### src/rtl/regfile_pkg.sv
// Shared types and helpers for the register-file port controller.
// Holds the sequencer state encoding and the operand capture/bypass rule.
package regfile_pkg;

   localparam int RF_ADDR_WIDTH = 5;
   localparam int RF_DATA_WIDTH = 32;
   localparam logic [RF_ADDR_WIDTH-1:0] REG_ZERO = '0;

   typedef enum logic [2:0] {
      IDLE = 3'd0,
      ISS1 = 3'd1,
      CAP1 = 3'd2,
      ISS2 = 3'd3,
      CAP2 = 3'd4,
      RSP  = 3'd5
   } rfc_state_t;

   // x0 reads as zero; a same-cycle writeback wins over the stale SRAM word.
   function automatic logic [RF_DATA_WIDTH-1:0] rf_capture(
      input logic [RF_ADDR_WIDTH-1:0] r,
      input logic                     wv,
      input logic [RF_ADDR_WIDTH-1:0] wa,
      input logic [RF_DATA_WIDTH-1:0] wd,
      input logic [RF_DATA_WIDTH-1:0] rd
   );
      if (r == REG_ZERO)
         return '0;
      else if (wv && (wa == r))
         return wd;
      else
         return rd;
   endfunction

endpackage

### src/rtl/regfile_port_ctrl.sv
// Sequences a two-operand read and a never-stalled writeback stream onto one
// single-port regfile SRAM, with x0 handling and writeback-to-operand bypass.
module regfile_port_ctrl
   import regfile_pkg::*;
#(
   parameter int ADDR_WIDTH = RF_ADDR_WIDTH,
   parameter int DATA_WIDTH = RF_DATA_WIDTH
) (
   input  logic                  clk,
   input  logic                  rst_n,
   input  logic                  req_valid,
   output logic                  req_ready,
   input  logic [ADDR_WIDTH-1:0] req_rs1,
   input  logic [ADDR_WIDTH-1:0] req_rs2,
   output logic                  rsp_valid,
   input  logic                  rsp_ready,
   output logic [DATA_WIDTH-1:0] rsp_rs1_data,
   output logic [DATA_WIDTH-1:0] rsp_rs2_data,
   input  logic                  wb_valid,
   input  logic [ADDR_WIDTH-1:0] wb_addr,
   input  logic [DATA_WIDTH-1:0] wb_data,
   output logic                  sram_we,
   output logic [ADDR_WIDTH-1:0] sram_addr,
   output logic [DATA_WIDTH-1:0] sram_din,
   input  logic [DATA_WIDTH-1:0] sram_dout
);

   rfc_state_t            state;
   logic [ADDR_WIDTH-1:0] r1, r2;
   logic [DATA_WIDTH-1:0] d1, d2;
   logic [DATA_WIDTH-1:0] cap1, cap2;
   logic                  hit1, hit2;

   // Writeback always owns the port; otherwise the address points at whichever
   // operand the sequencer is reading (r1 only from ISS1, r2 from CAP1/ISS2).
   assign sram_we   = rst_n && wb_valid && (wb_addr != ADDR_WIDTH'(0));
   assign sram_din  = wb_data;
   assign sram_addr = wb_valid ? wb_addr : ((state == ISS1) ? r1 : r2);

   assign cap1 = DATA_WIDTH'(rf_capture(RF_ADDR_WIDTH'(r1), wb_valid, RF_ADDR_WIDTH'(wb_addr),
                                        RF_DATA_WIDTH'(wb_data), RF_DATA_WIDTH'(sram_dout)));
   assign cap2 = DATA_WIDTH'(rf_capture(RF_ADDR_WIDTH'(r2), wb_valid, RF_ADDR_WIDTH'(wb_addr),
                                        RF_DATA_WIDTH'(wb_data), RF_DATA_WIDTH'(sram_dout)));

   // Writes landing after an operand is captured must patch the held copy.
   assign hit1 = wb_valid && (r1 != ADDR_WIDTH'(0)) && (wb_addr == r1);
   assign hit2 = wb_valid && (r2 != ADDR_WIDTH'(0)) && (wb_addr == r2);

   assign rsp_rs1_data = d1;
   assign rsp_rs2_data = d2;

   always_ff @(posedge clk or negedge rst_n) begin
      if (!rst_n) begin
         state     <= IDLE;
         r1        <= '0;
         r2        <= '0;
         d1        <= '0;
         d2        <= '0;
         rsp_valid <= 1'b0;
         req_ready <= 1'b1;
      end else begin
         case (state)
            IDLE: begin
               if (req_valid) begin
                  r1        <= req_rs1;
                  r2        <= req_rs2;
                  req_ready <= 1'b0;
                  state     <= ISS1;
               end
            end
            ISS1: begin
               if (!wb_valid) state <= CAP1;
            end
            CAP1: begin
               d1    <= cap1;
               state <= wb_valid ? ISS2 : CAP2;
            end
            ISS2: begin
               if (hit1) d1 <= wb_data;
               if (!wb_valid) state <= CAP2;
            end
            CAP2: begin
               if (hit1) d1 <= wb_data;
               d2        <= cap2;
               rsp_valid <= 1'b1;
               state     <= RSP;
            end
            RSP: begin
               // Writes in the handshake cycle are left to the next request.
               if (rsp_ready) begin
                  rsp_valid <= 1'b0;
                  req_ready <= 1'b1;
                  state     <= IDLE;
               end else begin
                  if (hit1) d1 <= wb_data;
                  if (hit2) d2 <= wb_data;
               end
            end
            default: begin
               rsp_valid <= 1'b0;
               req_ready <= 1'b1;
               state     <= IDLE;
            end
         endcase
      end
   end

endmodule

### config.mk
export PLATFORM = ihp-sg13g2
export DESIGN_NAME = regfile_port_ctrl
export DESIGN_NICKNAME = d
export VERILOG_FILES = /design/src/rtl/regfile_pkg.sv /design/src/rtl/regfile_port_ctrl.sv
export SDC_FILE = /design/constraint.sdc
export NUM_CORES = 1
export LEC_CHECK = 0
export BUFFER_PORTS_ARGS = -buffer_cell sg13g2_buf_2
export CORE_ASPECT_RATIO = 2
export CORE_MARGIN = 30
export CORE_UTILIZATION = 47
export CTS_BUF_LIST = sg13g2_buf_16
export CTS_CLUSTER_DIAMETER = 100
export DETAILED_ROUTE_END_ITERATION = 16
export MAX_ROUTING_LAYER = Metal4
export PLACE_DENSITY = 0.79
export SYNTH_ARGS = -nofsm -noshare
export SYNTH_HDL_FRONTEND = slang
export SYNTH_SLANG_ARGS = --single-unit
### constraint.sdc
create_clock -name clk -period 1.4 [get_ports clk]
set_input_delay 0.28 -clock clk [delete_from_list [all_inputs] [get_ports clk]]
set_output_delay 0.28 -clock clk [all_outputs]
set_load 0.02 [all_outputs]
==> results.ini, run 1 <==
[status]
run_status = complete, but fails checks
violations = max-fanout violations

[die]
core.rowCount = 50
dieArea_mm2 = 0.0386
die_h_um = 250
taps = 0
initial_utilization = 0.473
core_mm2 = 0.0179
die_w_um = 155
ios = 188

[finish]
nets = 796
drive_gt1_frac = 0.381
finish.utilization = 0.632
area_growth_pct = 33.7
diodes = 0
final_area_mm2 = 0.0113
nFillCells = 888

[cts]
clockBufferDepth = 2
cts_root_buffer = buf_16
insertion_delay_ns = 0.21
cts_buffers = 17
clkSinkCount = 79
htreeDepth = 4
hold_buffers = 0
clkTransAtPathRegs_ns = 0.02
cts_tree = done

[yosys]
syn-cell-area_mm2 = 0.00845
synth_seq_area_share = 0.458
syn_nets = 562
synth_cell_type_count = 28
yosysWarnings = 1
synth_area_leader_cell = dfrbpq_1
synthFlopType = dfrbpq_1
avgSynthCellArea_um2 = 17.7
synth-seq-cells = 79
synth_cells = 478
synth_area_leaders = dfrbpq_1, mux2_1, a221oi_1
synth_top_area_share = 0.458

[timing]
fanout_violations = 1
max-slew-margin-rel = 0.887
setup_viol = 0
period_share = 0.978
worstMarginPinSlew_ns = 0.283
whs_ns = 0.263
tns_ns = 0
max_freq_ghz = 0.730
drv_slew = 0
finalHoldViolations = 0
fin_crit_ns = 1.37
grt_setup_unrepaired = true
finClkSkew_ns = 0.00289

[grt]
grt_antenna_before_repair = 0
grt_pass1_vias = 4424
grt_use_total = 0.120
grt_max_degree = 17
grt_pass1_wl_mm = 35.6
gr-total-overflow = 0

[detailed_routing]
firstDrtPassIters = 5
wl_metal2_mm = 13.7
drc = 0
first_iter_violations = 338
dr_wl_metal4_mm = 1.62
route.metal3.wl_mm = 9.64
viasPerCell = 6.36
drt-total-wl_mm = 24.9
vias = 4521
post_drt_wl_per_cell_um = 35.0
drtAntennaViolNets = 0

[critical_path]
crit_required_ns = 1.12
reg2reg_from = r1[1]$_DFFE_PN0P_
crit_arrival_ns = 1.09
crit_type = reg2out
cp_slowest_cell = dfrbpq_1
rrSetupSlack_ns = 0.05
setup.worst_path.start_class = flip-flop
r2r-end = rsp_rs1_data[5]$_DFFE_PN0P_
crit_chain = nand2b_2, nor2_2, buf_2, mux2_1, nand2_2, o21ai_1, buf_2
endpoint_kind = output pin
worst-r2r-cell-count = 7
worstPathMaxFanout = 3
cp_slowest_stage_delay_ns = 0.17
critPathMostFrequentCell = buf_2

[hold_path]
whs_path_depth = 2
holdPathEnd = r1[4]$_DFFE_PN0P_
hold_class = in2reg
min_from = req_rs1[4]

[power_and_ir_drop]
peakVddDrop_v = 0.0122
power.total_uw = 12100
leakagePower_uw = 0.510
power_density_mw_per_mm2 = 1070

[place]
place_area_mm2 = 0.0103
dp_hpwl_mm = 21.2
io_buffers = 187
gp_congestion = 0.780

[run]
drv_cap = 0

## area by class of cell
class	instances	area, um2	area share
clock buffers	17	771	0.0682
multi-input cells	282	3540	0.313
flip-flops and latches	79	3880	0.344
inverters	41	225	0.0199
repair buffers	291	2880	0.254
clock inverters	1	5.44	0.000482
## flip-flops by register name, summed over array words and instances, names as in the netlist
signal	count
state	3
req_ready	1
r1	5
r2	5
rsp_rs2_data	32
rsp_rs1_data	32
rsp_valid	1
## cells in the mapped netlist (2+ instances only)
master / n
dfrbpq_1: 79
mux2_1: 75
nand2_1: 51
buf_1: 44
a21oi_1: 41
inv_1: 40
a22oi_1: 38
a221oi_1: 34
buf_2: 17
o21ai_1: 9
buf_8: 7
buf_4: 5
nor2b_1: 5
xnor2_1: 5
xor2_1: 5
nor2_1: 4
buf_16: 3
nor4_2: 3
nand4_1: 2
nor2b_2: 2
or2_1: 2
## worst max path at each step
stage                          from                          end  cells past startpoint
6_report       state[1]$_DFFE_PN0P_                 sram_addr[4]                      7
5_1_grt        state[1]$_DFFE_PN0P_                 sram_addr[4]                      7
4_1_cts        state[0]$_DFFE_PN0P_                 sram_addr[2]                      6
3_5_place_dp             wb_addr[3]  rsp_rs1_data[5]$_DFFE_PN0P_                      8
3_3_place_gp             wb_addr[3]  rsp_rs1_data[8]$_DFFE_PN0P_                      8
2_1_floorplan            wb_addr[3]  rsp_rs1_data[0]$_DFFE_PN0P_                      9
## worst max-delay path, delay by kind of cell (launching register included)
kind,cells,cell delay (ns)
AO/OA/AOI/OAI,1,0.05
multiplexers,1,0.17
flip-flops,1,0.17
buffers and inverters,2,0.23
AND/OR/NAND/NOR,3,0.26
## timing repair
action                                  CTS  global route
resized for setup                         4            20
pin swaps                                 4             9
setup buffers                             6             8
endpoints found under the setup margin   18            57
## where the power goes
part / total (uW) / switching, uW / internal, uW
Clock: 2460 / 711 / 1750
Combinational: 4530 / 2310 / 2220
Sequential: 5130 / 498 / 4640
## cells in the final DEF (no fill, tap or decap)
| master | instances |
|---|---|
| inv_2 | 1 |
| nor2b_1 | 4 |
| nand3_1 | 1 |
| mux2_1 | 75 |
| a21oi_1 | 38 |
| buf_8 | 17 |
| nor4_1 | 1 |
| dfrbpq_1 | 71 |
| nand2_1 | 50 |
| nor4_2 | 3 |
| nand2_2 | 2 |
| a21oi_2 | 3 |
| nand4_1 | 2 |
| nor2b_2 | 3 |
| nor2_2 | 1 |
| a22oi_1 | 38 |
| a21o_1 | 1 |
| or2_1 | 2 |
| buf_1 | 59 |
| inv_1 | 41 |
| xor2_1 | 5 |
| nand2b_2 | 1 |
| o21ai_1 | 9 |
| xnor2_1 | 5 |
| buf_2 | 203 |
| buf_4 | 11 |
| and4_1 | 1 |
| dfrbpq_2 | 8 |
| buf_16 | 18 |
| a221oi_1 | 34 |
| nor2_1 | 3 |
## metrics by stage
stage / setup slack, ns / instances
6_report: 0.0309 / 711
5_1_grt: -0.0643 / 711
4_1_cts: -0.0137 / 704
3_5_place_dp: -0.243 / 681
3_3_place_gp: -0.147 / 681
2_1_floorplan: 0.0730 / 478
## routing by layer
layer	share of wire	vias to the layer above	GRT usage
Metal1	-	2201	-
Metal2	0.55	2113	0.239
Metal3	0.39	207	0.115
Metal4	0.065	0	0.00722
Metal5	0	-	-
## cell families after synthesis
group                     synth area share
buffers and inverters                0.127
muxes                                0.161
AOI/OAI and AO/OA                    0.162
and+or+nand+nor                     0.0745
DFF                                  0.458
xor gates and xnor gates            0.0172
No activity file was read; power rests on OpenSTA's default activity.
==> inputs of run 2 (changes only) <==
--- a/config.mk
+++ b/config.mk
@@ -8,12 +8,13 @@
 export BUFFER_PORTS_ARGS = -buffer_cell sg13g2_buf_2
 export CORE_ASPECT_RATIO = 2
 export CORE_MARGIN = 30
-export CORE_UTILIZATION = 47
+export CORE_UTILIZATION = 55
 export CTS_BUF_LIST = sg13g2_buf_16
 export CTS_CLUSTER_DIAMETER = 100
 export DETAILED_ROUTE_END_ITERATION = 16
 export MAX_ROUTING_LAYER = Metal4
-export PLACE_DENSITY = 0.79
+export PLACE_DENSITY = 0.87
+export RECOVER_POWER = 100
 export SYNTH_ARGS = -nofsm -noshare
 export SYNTH_HDL_FRONTEND = slang
 export SYNTH_SLANG_ARGS = --single-unit
==> constraint.sdc (replaced) <==
create_clock -name clk -period 1.6 [get_ports clk]
set_input_delay 0.32 -clock clk [delete_from_list [all_inputs] [get_ports clk]]
set_output_delay 0.32 -clock clk [all_outputs]
set_load 0.02 [all_outputs]
==> run 2 against run 1 <==
Compared with the run above:
- the run still ends with max-fanout violations unresolved
- combinational power fell by 25%
- hold slack improved by 0.042 ns
- wire length fell by 3.5%
- die area fell by 10%
- largest cell class unchanged
- clock skew rose by 0.0026 ns
- critical path type is now reg2reg
==> results.ini, run 2 (synthesis results as in run 1) <==
[status]
run_status = complete, but fails checks
violations = max-fanout violations

[hold_path]
min_from = req_rs1[2]
holdPathEnd = r1[2]$_DFFE_PN0P_
whs_path_depth = 2  ; unchanged
hold_class = in2reg

[power_and_ir_drop]
power_density_mw_per_mm2 = 954  ; -11%
leakagePower_uw = 0.375  ; -26%
peakVddDrop_v = 0.0102  ; -16%
power.total_uw = 10000  ; -17%

[critical_path]
crit_chain = nand2_1, a221oi_1, buf_1, buf_2, a221oi_1, a21oi_1, mux2_1
cp_slowest_stage_delay_ns = 0.27  ; +0.10 ns
cp_num_buf_inv = 2  ; unchanged
crit_arrival_ns = 1.57  ; +0.48 ns
cp_slowest_cell = a221oi_1
crit_required_ns = 1.69  ; +0.57 ns
setup.worst_path.start_class = flip-flop
crit_type = reg2reg
crit_family = compound AO/OA/AOI/OAI gates
rrSetupSlack_ns = 0.12  ; +0.07 ns
r2r-end = rsp_rs1_data[2]$_DFFE_PN0P_
critPathMostFrequentCell = a221oi_1
endpoint_kind = flip-flop
worstPathMaxFanout = 8  ; +5
worst-r2r-cell-count = 7  ; unchanged
reg2reg_from = r1[1]$_DFFE_PN0P_

[grt]
grt_pass1_wl_mm = 34.5  ; -3.2%
grt_antenna_before_repair = 0  ; unchanged
grt_use_total = 0.129  ; +0.00888
gr-total-overflow = 0  ; unchanged
grt_max_degree = 17  ; unchanged
grt_pass1_vias = 4407  ; -0.38%

[finish]
final_area_mm2 = 0.0105  ; -7.2%
fin_cells = 678  ; -4.6%
nets = 763  ; -4.1%
drive_gt1_frac = 0.176  ; -0.206
final_common_cell = buf_1
final_cell_mix = buf_1, buf_2, dfrbpq_1
area_growth_pct = 24.1
nFillCells = 726  ; -18%
multi_input_area_mm2 = 0.00350  ; -1.1%
finish.utilization = 0.690  ; +0.0579
diodes = 0  ; unchanged
seqCellArea_mm2 = 0.00387  ; -0.33%

[timing]
period_share = 0.926
finClkSkew_ns = 0.00548  ; +0.00259 ns
max_freq_ghz = 0.675
fanout_violations = 1  ; unchanged
max-slew-margin-rel = 0.893  ; +0.00576
grt_setup_unrepaired = false
drv_slew = 0  ; unchanged
fin_crit_ns = 1.48
worstMarginPinSlew_ns = 0.268  ; -0.0144 ns
finalHoldViolations = 0  ; unchanged
tns_ns = 0  ; unchanged
setup_viol = 0  ; unchanged

[detailed_routing]
viasPerCell = 6.61  ; +3.9%
drtAntennaViolNets = 0  ; unchanged
firstDrtPassIters = 5  ; unchanged
route.metal3.wl_mm = 10.5  ; +9.0%
first_iter_violations = 310  ; -8.3%
post_drt_wl_per_cell_um = 35.5  ; +1.2%
drt-total-wl_mm = 24.1  ; -3.5%
vias = 4480  ; -0.91%
wl_metal2_mm = 12.0  ; -12%
dr_wl_metal4_mm = 1.57  ; -3.3%
drc = 0  ; unchanged

[die]
core_mm2 = 0.0152  ; -15%
ios = 188  ; unchanged
die_w_um = 148  ; -4.6%
dieArea_mm2 = 0.0347  ; -10%
taps = 0  ; unchanged
initial_utilization = 0.556  ; +0.0835
die_h_um = 235  ; -5.7%
core.rowCount = 46  ; -8.0%

[cts]
clockBufferDepth = 2  ; unchanged
cts_buffers = 17  ; unchanged
htreeDepth = 4  ; unchanged
clkTransAtPathRegs_ns = 0.02  ; about the same
insertion_delay_ns = 0.21  ; about the same
cts_root_buffer = buf_16
cts_tree = done
clkSinkCount = 79  ; unchanged

[place]
dp_cells = 660  ; -3.1%
io_buffers = 187  ; unchanged
gp_congestion = 0.772  ; -0.95%
dp_hpwl_mm = 20.2  ; -5.1%
place_area_mm2 = 0.00994  ; -3.9%

[run]
drv_cap = 0  ; unchanged

[run 2: cell types whose count changed in the layout (fill, tap and decap cells not counted), sizes merged]
| cell | previous run | this run |
|---|---|---|
| buf | 308 | 275 |
[run 2: how the worst max path moves through the flow]
stage,start,end,slack (ns),cells past startpoint
floorplan,wb_addr[3],rsp_rs1_data[0]$_DFFE_PN0P_,0.23,9
global placement,wb_addr[3],rsp_rs1_data[15]$_DFFE_PN0P_,0.07,7
detailed placement,wb_addr[1],rsp_rs1_data[15]$_DFFE_PN0P_,-0.02,8
CTS,state[0]$_DFFE_PN0P_,sram_addr[3],0.09,7
global route,r1[4]$_DFFE_PN0P_,rsp_rs1_data[15]$_DFFE_PN0P_,0.03,7
finish,r1[1]$_DFFE_PN0P_,rsp_rs1_data[2]$_DFFE_PN0P_,0.12,7
[run 2: cell type report]
class,instances,share of cell area
sequential,79,0.369
multi-input combinational,282,0.334
timing repair buffer,258,0.201
clock buffer,17,0.0735
inverter,41,0.0215
clock inverter,1,0.000519
[run 2: power breakdown]
group,internal (uW),switching (uW)
logic,1450,1930
clock network,1530,627
registers,4040,428
total,7020,2980
[run 2: layer usage]
layer	share of wire	global-route usage	up-vias
Metal5	0	-	-
Metal2	0.50	0.235	2079
Metal1	-	-	2138
Metal3	0.44	0.138	263
Metal4	0.065	0.0104	0
[run 2: timing repair]
action                                  4_1_cts  5_1_grt
gates cloned                                  0        0
resized for setup                             1        1
setup buffers                                 0        0
endpoints found under the setup margin        1        2
hold buffers                                  0        0
[run 2: stage by stage]
step	hold slack [ns]	setup WS (ns)
floorplan	0.272	0.233
global placement	0.290	0.0732
detailed placement	0.302	-0.0205
CTS	0.292	0.0861
global route	0.295	0.0282
finish	0.305	0.119
==> inputs of run 3 (changes only) <==
--- a/config.mk
+++ b/config.mk
@@ -5,16 +5,18 @@
 export SDC_FILE = /design/constraint.sdc
 export NUM_CORES = 1
 export LEC_CHECK = 0
+export ABC_AREA = 1
 export BUFFER_PORTS_ARGS = -buffer_cell sg13g2_buf_2
 export CORE_ASPECT_RATIO = 2
 export CORE_MARGIN = 30
-export CORE_UTILIZATION = 55
+export CORE_UTILIZATION = 57
 export CTS_BUF_LIST = sg13g2_buf_16
 export CTS_CLUSTER_DIAMETER = 100
 export DETAILED_ROUTE_END_ITERATION = 16
 export MAX_ROUTING_LAYER = Metal4
-export PLACE_DENSITY = 0.87
+export PLACE_DENSITY = 0.89
 export RECOVER_POWER = 100
+export SETUP_SLACK_MARGIN = 0.3
 export SYNTH_ARGS = -nofsm -noshare
 export SYNTH_HDL_FRONTEND = slang
 export SYNTH_SLANG_ARGS = --single-unit
==> run 3 against run 2 <==
Compared with the run above:
- the flow still finishes with violations (max-fanout violations)
- fmax increased by 5.8%
- sequential power decreased by 5.4%
- core utilization increased by 6.6 points
- highest routed layer unchanged
==> results.ini, run 3 <==
[cts]
cts_tree = done
cts_buffers = 17  ; unchanged
clkSinkCount = 79  ; unchanged
clkTransAtPathRegs_ns = 0.02  ; about the same
htreeDepth = 4  ; unchanged
cts_root_buffer = buf_16
hold_buffers = 0  ; unchanged
insertion_delay_ns = 0.21  ; about the same
clockBufferDepth = 2  ; unchanged

[yosys]
synth-seq-cells = 79  ; unchanged
avgSynthCellArea_um2 = 13.1  ; -26%
synth_cells = 702  ; +47%
yosysWarnings = 1  ; unchanged
syn-cell-area_mm2 = 0.00918  ; +8.6%
synth_seq_area_share = 0.422  ; -0.0362
synth_area_leaders = dfrbpq_1, nand3_1, nand2_1
synth_top_area_share = 0.422  ; -0.0362
ys_top_cells_by_count = nand2_1, nand3_1, a21oi_1, dfrbpq_1, buf_1
synth_cell_type_count = 25  ; -11%
syn_nets = 786  ; +40%
synth_area_leader_cell = dfrbpq_1
synth_most_common_cell = nand2_1
synthFlopType = dfrbpq_1

[grt]
grt_pass1_vias = 5321  ; +21%
grt_antenna_before_repair = 0  ; unchanged
grt_use_total = 0.141  ; +0.0122
gr-total-overflow = 0  ; unchanged
grt_max_degree = 17  ; unchanged
grt_pass1_wl_mm = 39.8  ; +16%

[critical_path]
reg2reg_from = state[2]$_DFFE_PN0P_
worst-r2r-cell-count = 10  ; +3
r2r-end = rsp_rs2_data[3]$_DFFE_PN0P_
setup.worst_path.start_class = flip-flop
rrSetupSlack_ns = 0.20  ; +0.08 ns
crit_arrival_ns = 1.49  ; -0.08 ns
crit_type = reg2reg
cp_slowest_cell = dfrbpq_1
crit_required_ns = 1.69  ; about the same
worstPathMaxFanout = 6  ; -2
cp_slowest_stage_delay_ns = 0.19  ; -0.08 ns
endpoint_kind = flip-flop
crit_chain = buf_1, nand3_1, buf_4, nor2_1, nand2_1, nand2_1, buf_1, buf_1, nand2_1, nand2_1
critPathMostFrequentCell = nand2_1

[detailed_routing]
firstDrtPassIters = 5  ; unchanged
first_iter_violations = 513  ; +65%
drtAntennaViolNets = 0  ; unchanged
viasPerCell = 6.42  ; -2.8%
drc = 0  ; unchanged
vias = 6036  ; +35%
drt-total-wl_mm = 28.4  ; +18%
post_drt_wl_per_cell_um = 30.2  ; -15%

[finish]
final_common_cell = buf_1
nets = 1025  ; +34%
final_cell_mix = buf_1, nand2_1, nand3_1
finish.utilization = 0.757  ; +0.0664
drive_gt1_frac = 0.210  ; +0.0341
fin_cells = 940  ; +39%
diodes = 0  ; unchanged
area_growth_pct = 30.8
final_area_mm2 = 0.0120  ; +14%

[hold_path]
whs_path_depth = 3  ; +1
min_from = req_rs1[3]
hold_class = in2reg
holdPathEnd = r1[3]$_DFFE_PN0P_

[die]
core_mm2 = 0.0159  ; +4.4%
ios = 188  ; unchanged
die_w_um = 150  ; +1.4%
initial_utilization = 0.578  ; +0.0221
die_h_um = 239  ; +1.8%
dieArea_mm2 = 0.0358  ; +3.2%
core.rowCount = 47  ; +2.2%
taps = 0  ; unchanged

[timing]
drv_slew = 0  ; unchanged
fanout_violations = 1  ; unchanged
setup_viol = 0  ; unchanged
worstMarginPinSlew_ns = 0.310  ; +0.0419 ns
tns_ns = 0  ; unchanged
max-slew-margin-rel = 0.876  ; -0.0167
fin_crit_ns = 1.40  ; -0.0810 ns
max_freq_ghz = 0.714  ; +5.8%
setup_slack_ns = 0.200  ; +0.0810 ns
finalHoldViolations = 0  ; unchanged
finClkSkew_ns = 0.00393  ; -0.00155 ns
grt_setup_unrepaired = true
period_share = 0.875  ; -0.0506

[power_and_ir_drop]
leakagePower_uw = 0.331  ; -12%
intPower_uw = 6640  ; -5.5%
power_frac_seq = 0.437  ; -0.009
power_density_mw_per_mm2 = 806  ; -16%
power.net_switching_uw = 3030  ; +1.7%
peakVddDrop_v = 0.0100  ; -2.1%
comb_power_share = 0.336  ; -0.002
switching_share = 0.314  ; +0.0154
p_clk_frac = 0.227  ; +0.011

[place]
gp_congestion = 0.787  ; +1.9%
dp_cells = 891  ; +35%
io_buffers = 187  ; unchanged
place_area_mm2 = 0.0108  ; +8.9%
pre_cts_ws_ns = 0.0358  ; +0.0562 ns
dp_hpwl_mm = 22.6  ; +12%

[run]
drv_cap = 0  ; unchanged

[status]
run_status = complete, but fails checks
violations = max-fanout violations

[run 3: how the worst max path moves through the flow]
stage	from	endpoint	slack, ns
floorplan	wb_valid	rsp_rs2_data[10]$_DFFE_PN0P_	0.35
finish	state[2]$_DFFE_PN0P_	rsp_rs2_data[3]$_DFFE_PN0P_	0.20
global placement	wb_addr[4]	rsp_rs2_data[15]$_DFFE_PN0P_	0.12
CTS	state[2]$_DFFE_PN0P_	sram_addr[1]	0.28
global route	r2[4]$_DFFE_PN0P_	rsp_rs2_data[27]$_DFFE_PN0P_	0.12
detailed placement	wb_addr[4]	rsp_rs2_data[17]$_DFFE_PN0P_	0.04
[run 3: power groups by stage]
stage / logic (uW) / registers [uW] / clock network (uW)
6_report: 3250 / 4230 / 2200
5_1_grt: 3540 / 4280 / 2290
4_1_cts: 3220 / 4230 / 2210
3_5_place_dp: 3090 / 4230 / 0
3_3_place_gp: 3000 / 4210 / 0
2_1_floorplan: 1500 / 4510 / 0
[run 3: worst max-delay path, delay by kind of cell (launching register included)]
kind          cells  cell delay (ns)
buf+inv           4             0.47
flops             1             0.19
simple gates      6             0.61
[run 3: cells by family (layout without fill, tap and decap cells)]
family | Yosys count | in the layout | share of synthesized area
simple gates | 404 | 404 | 0.365
buf+inv | 113 | 351 | 0.0993
compound gates | 96 | 96 | 0.0965
flops | 79 | 79 | 0.422
xor+xnor | 7 | 7 | 0.0111
mux | 3 | 3 | 0.00593
[run 3: repair_timing]
| item | in CTS | in global routing |
|---|---|---|
| setup endpoints to repair | 47 | 66 |
| setup buffers | 12 | 19 |
| pin swaps | 3 | 11 |
| hold endpoints to repair | 0 | 0 |
| gates resized for setup | 38 | 63 |
[run 3: area by class of cell]
class,count,area [um2]
Clock buffer,17,771
Clock inverter,1,5.44
Fill cell,741,3860
Inverter,23,142
Multi-Input combinational cell,510,4490
Sequential cell,79,3880
Timing Repair Buffer,310,2720
[run 3: through the flow]
stage               total power [uW]  hold slack, ns
floorplan                       6010           0.290
global placement                7200           0.287
detailed placement              7320           0.288
CTS                             9650           0.269
global route                   10100           0.270
finish                          9670           0.286
[run 3: routing by layer]
metal,share of wire,wire [um],global-route usage
Metal5,0,0,-
Metal4,0.11,3030,0.00791
Metal3,0.41,11600,0.144
Metal2,0.49,13800,0.270
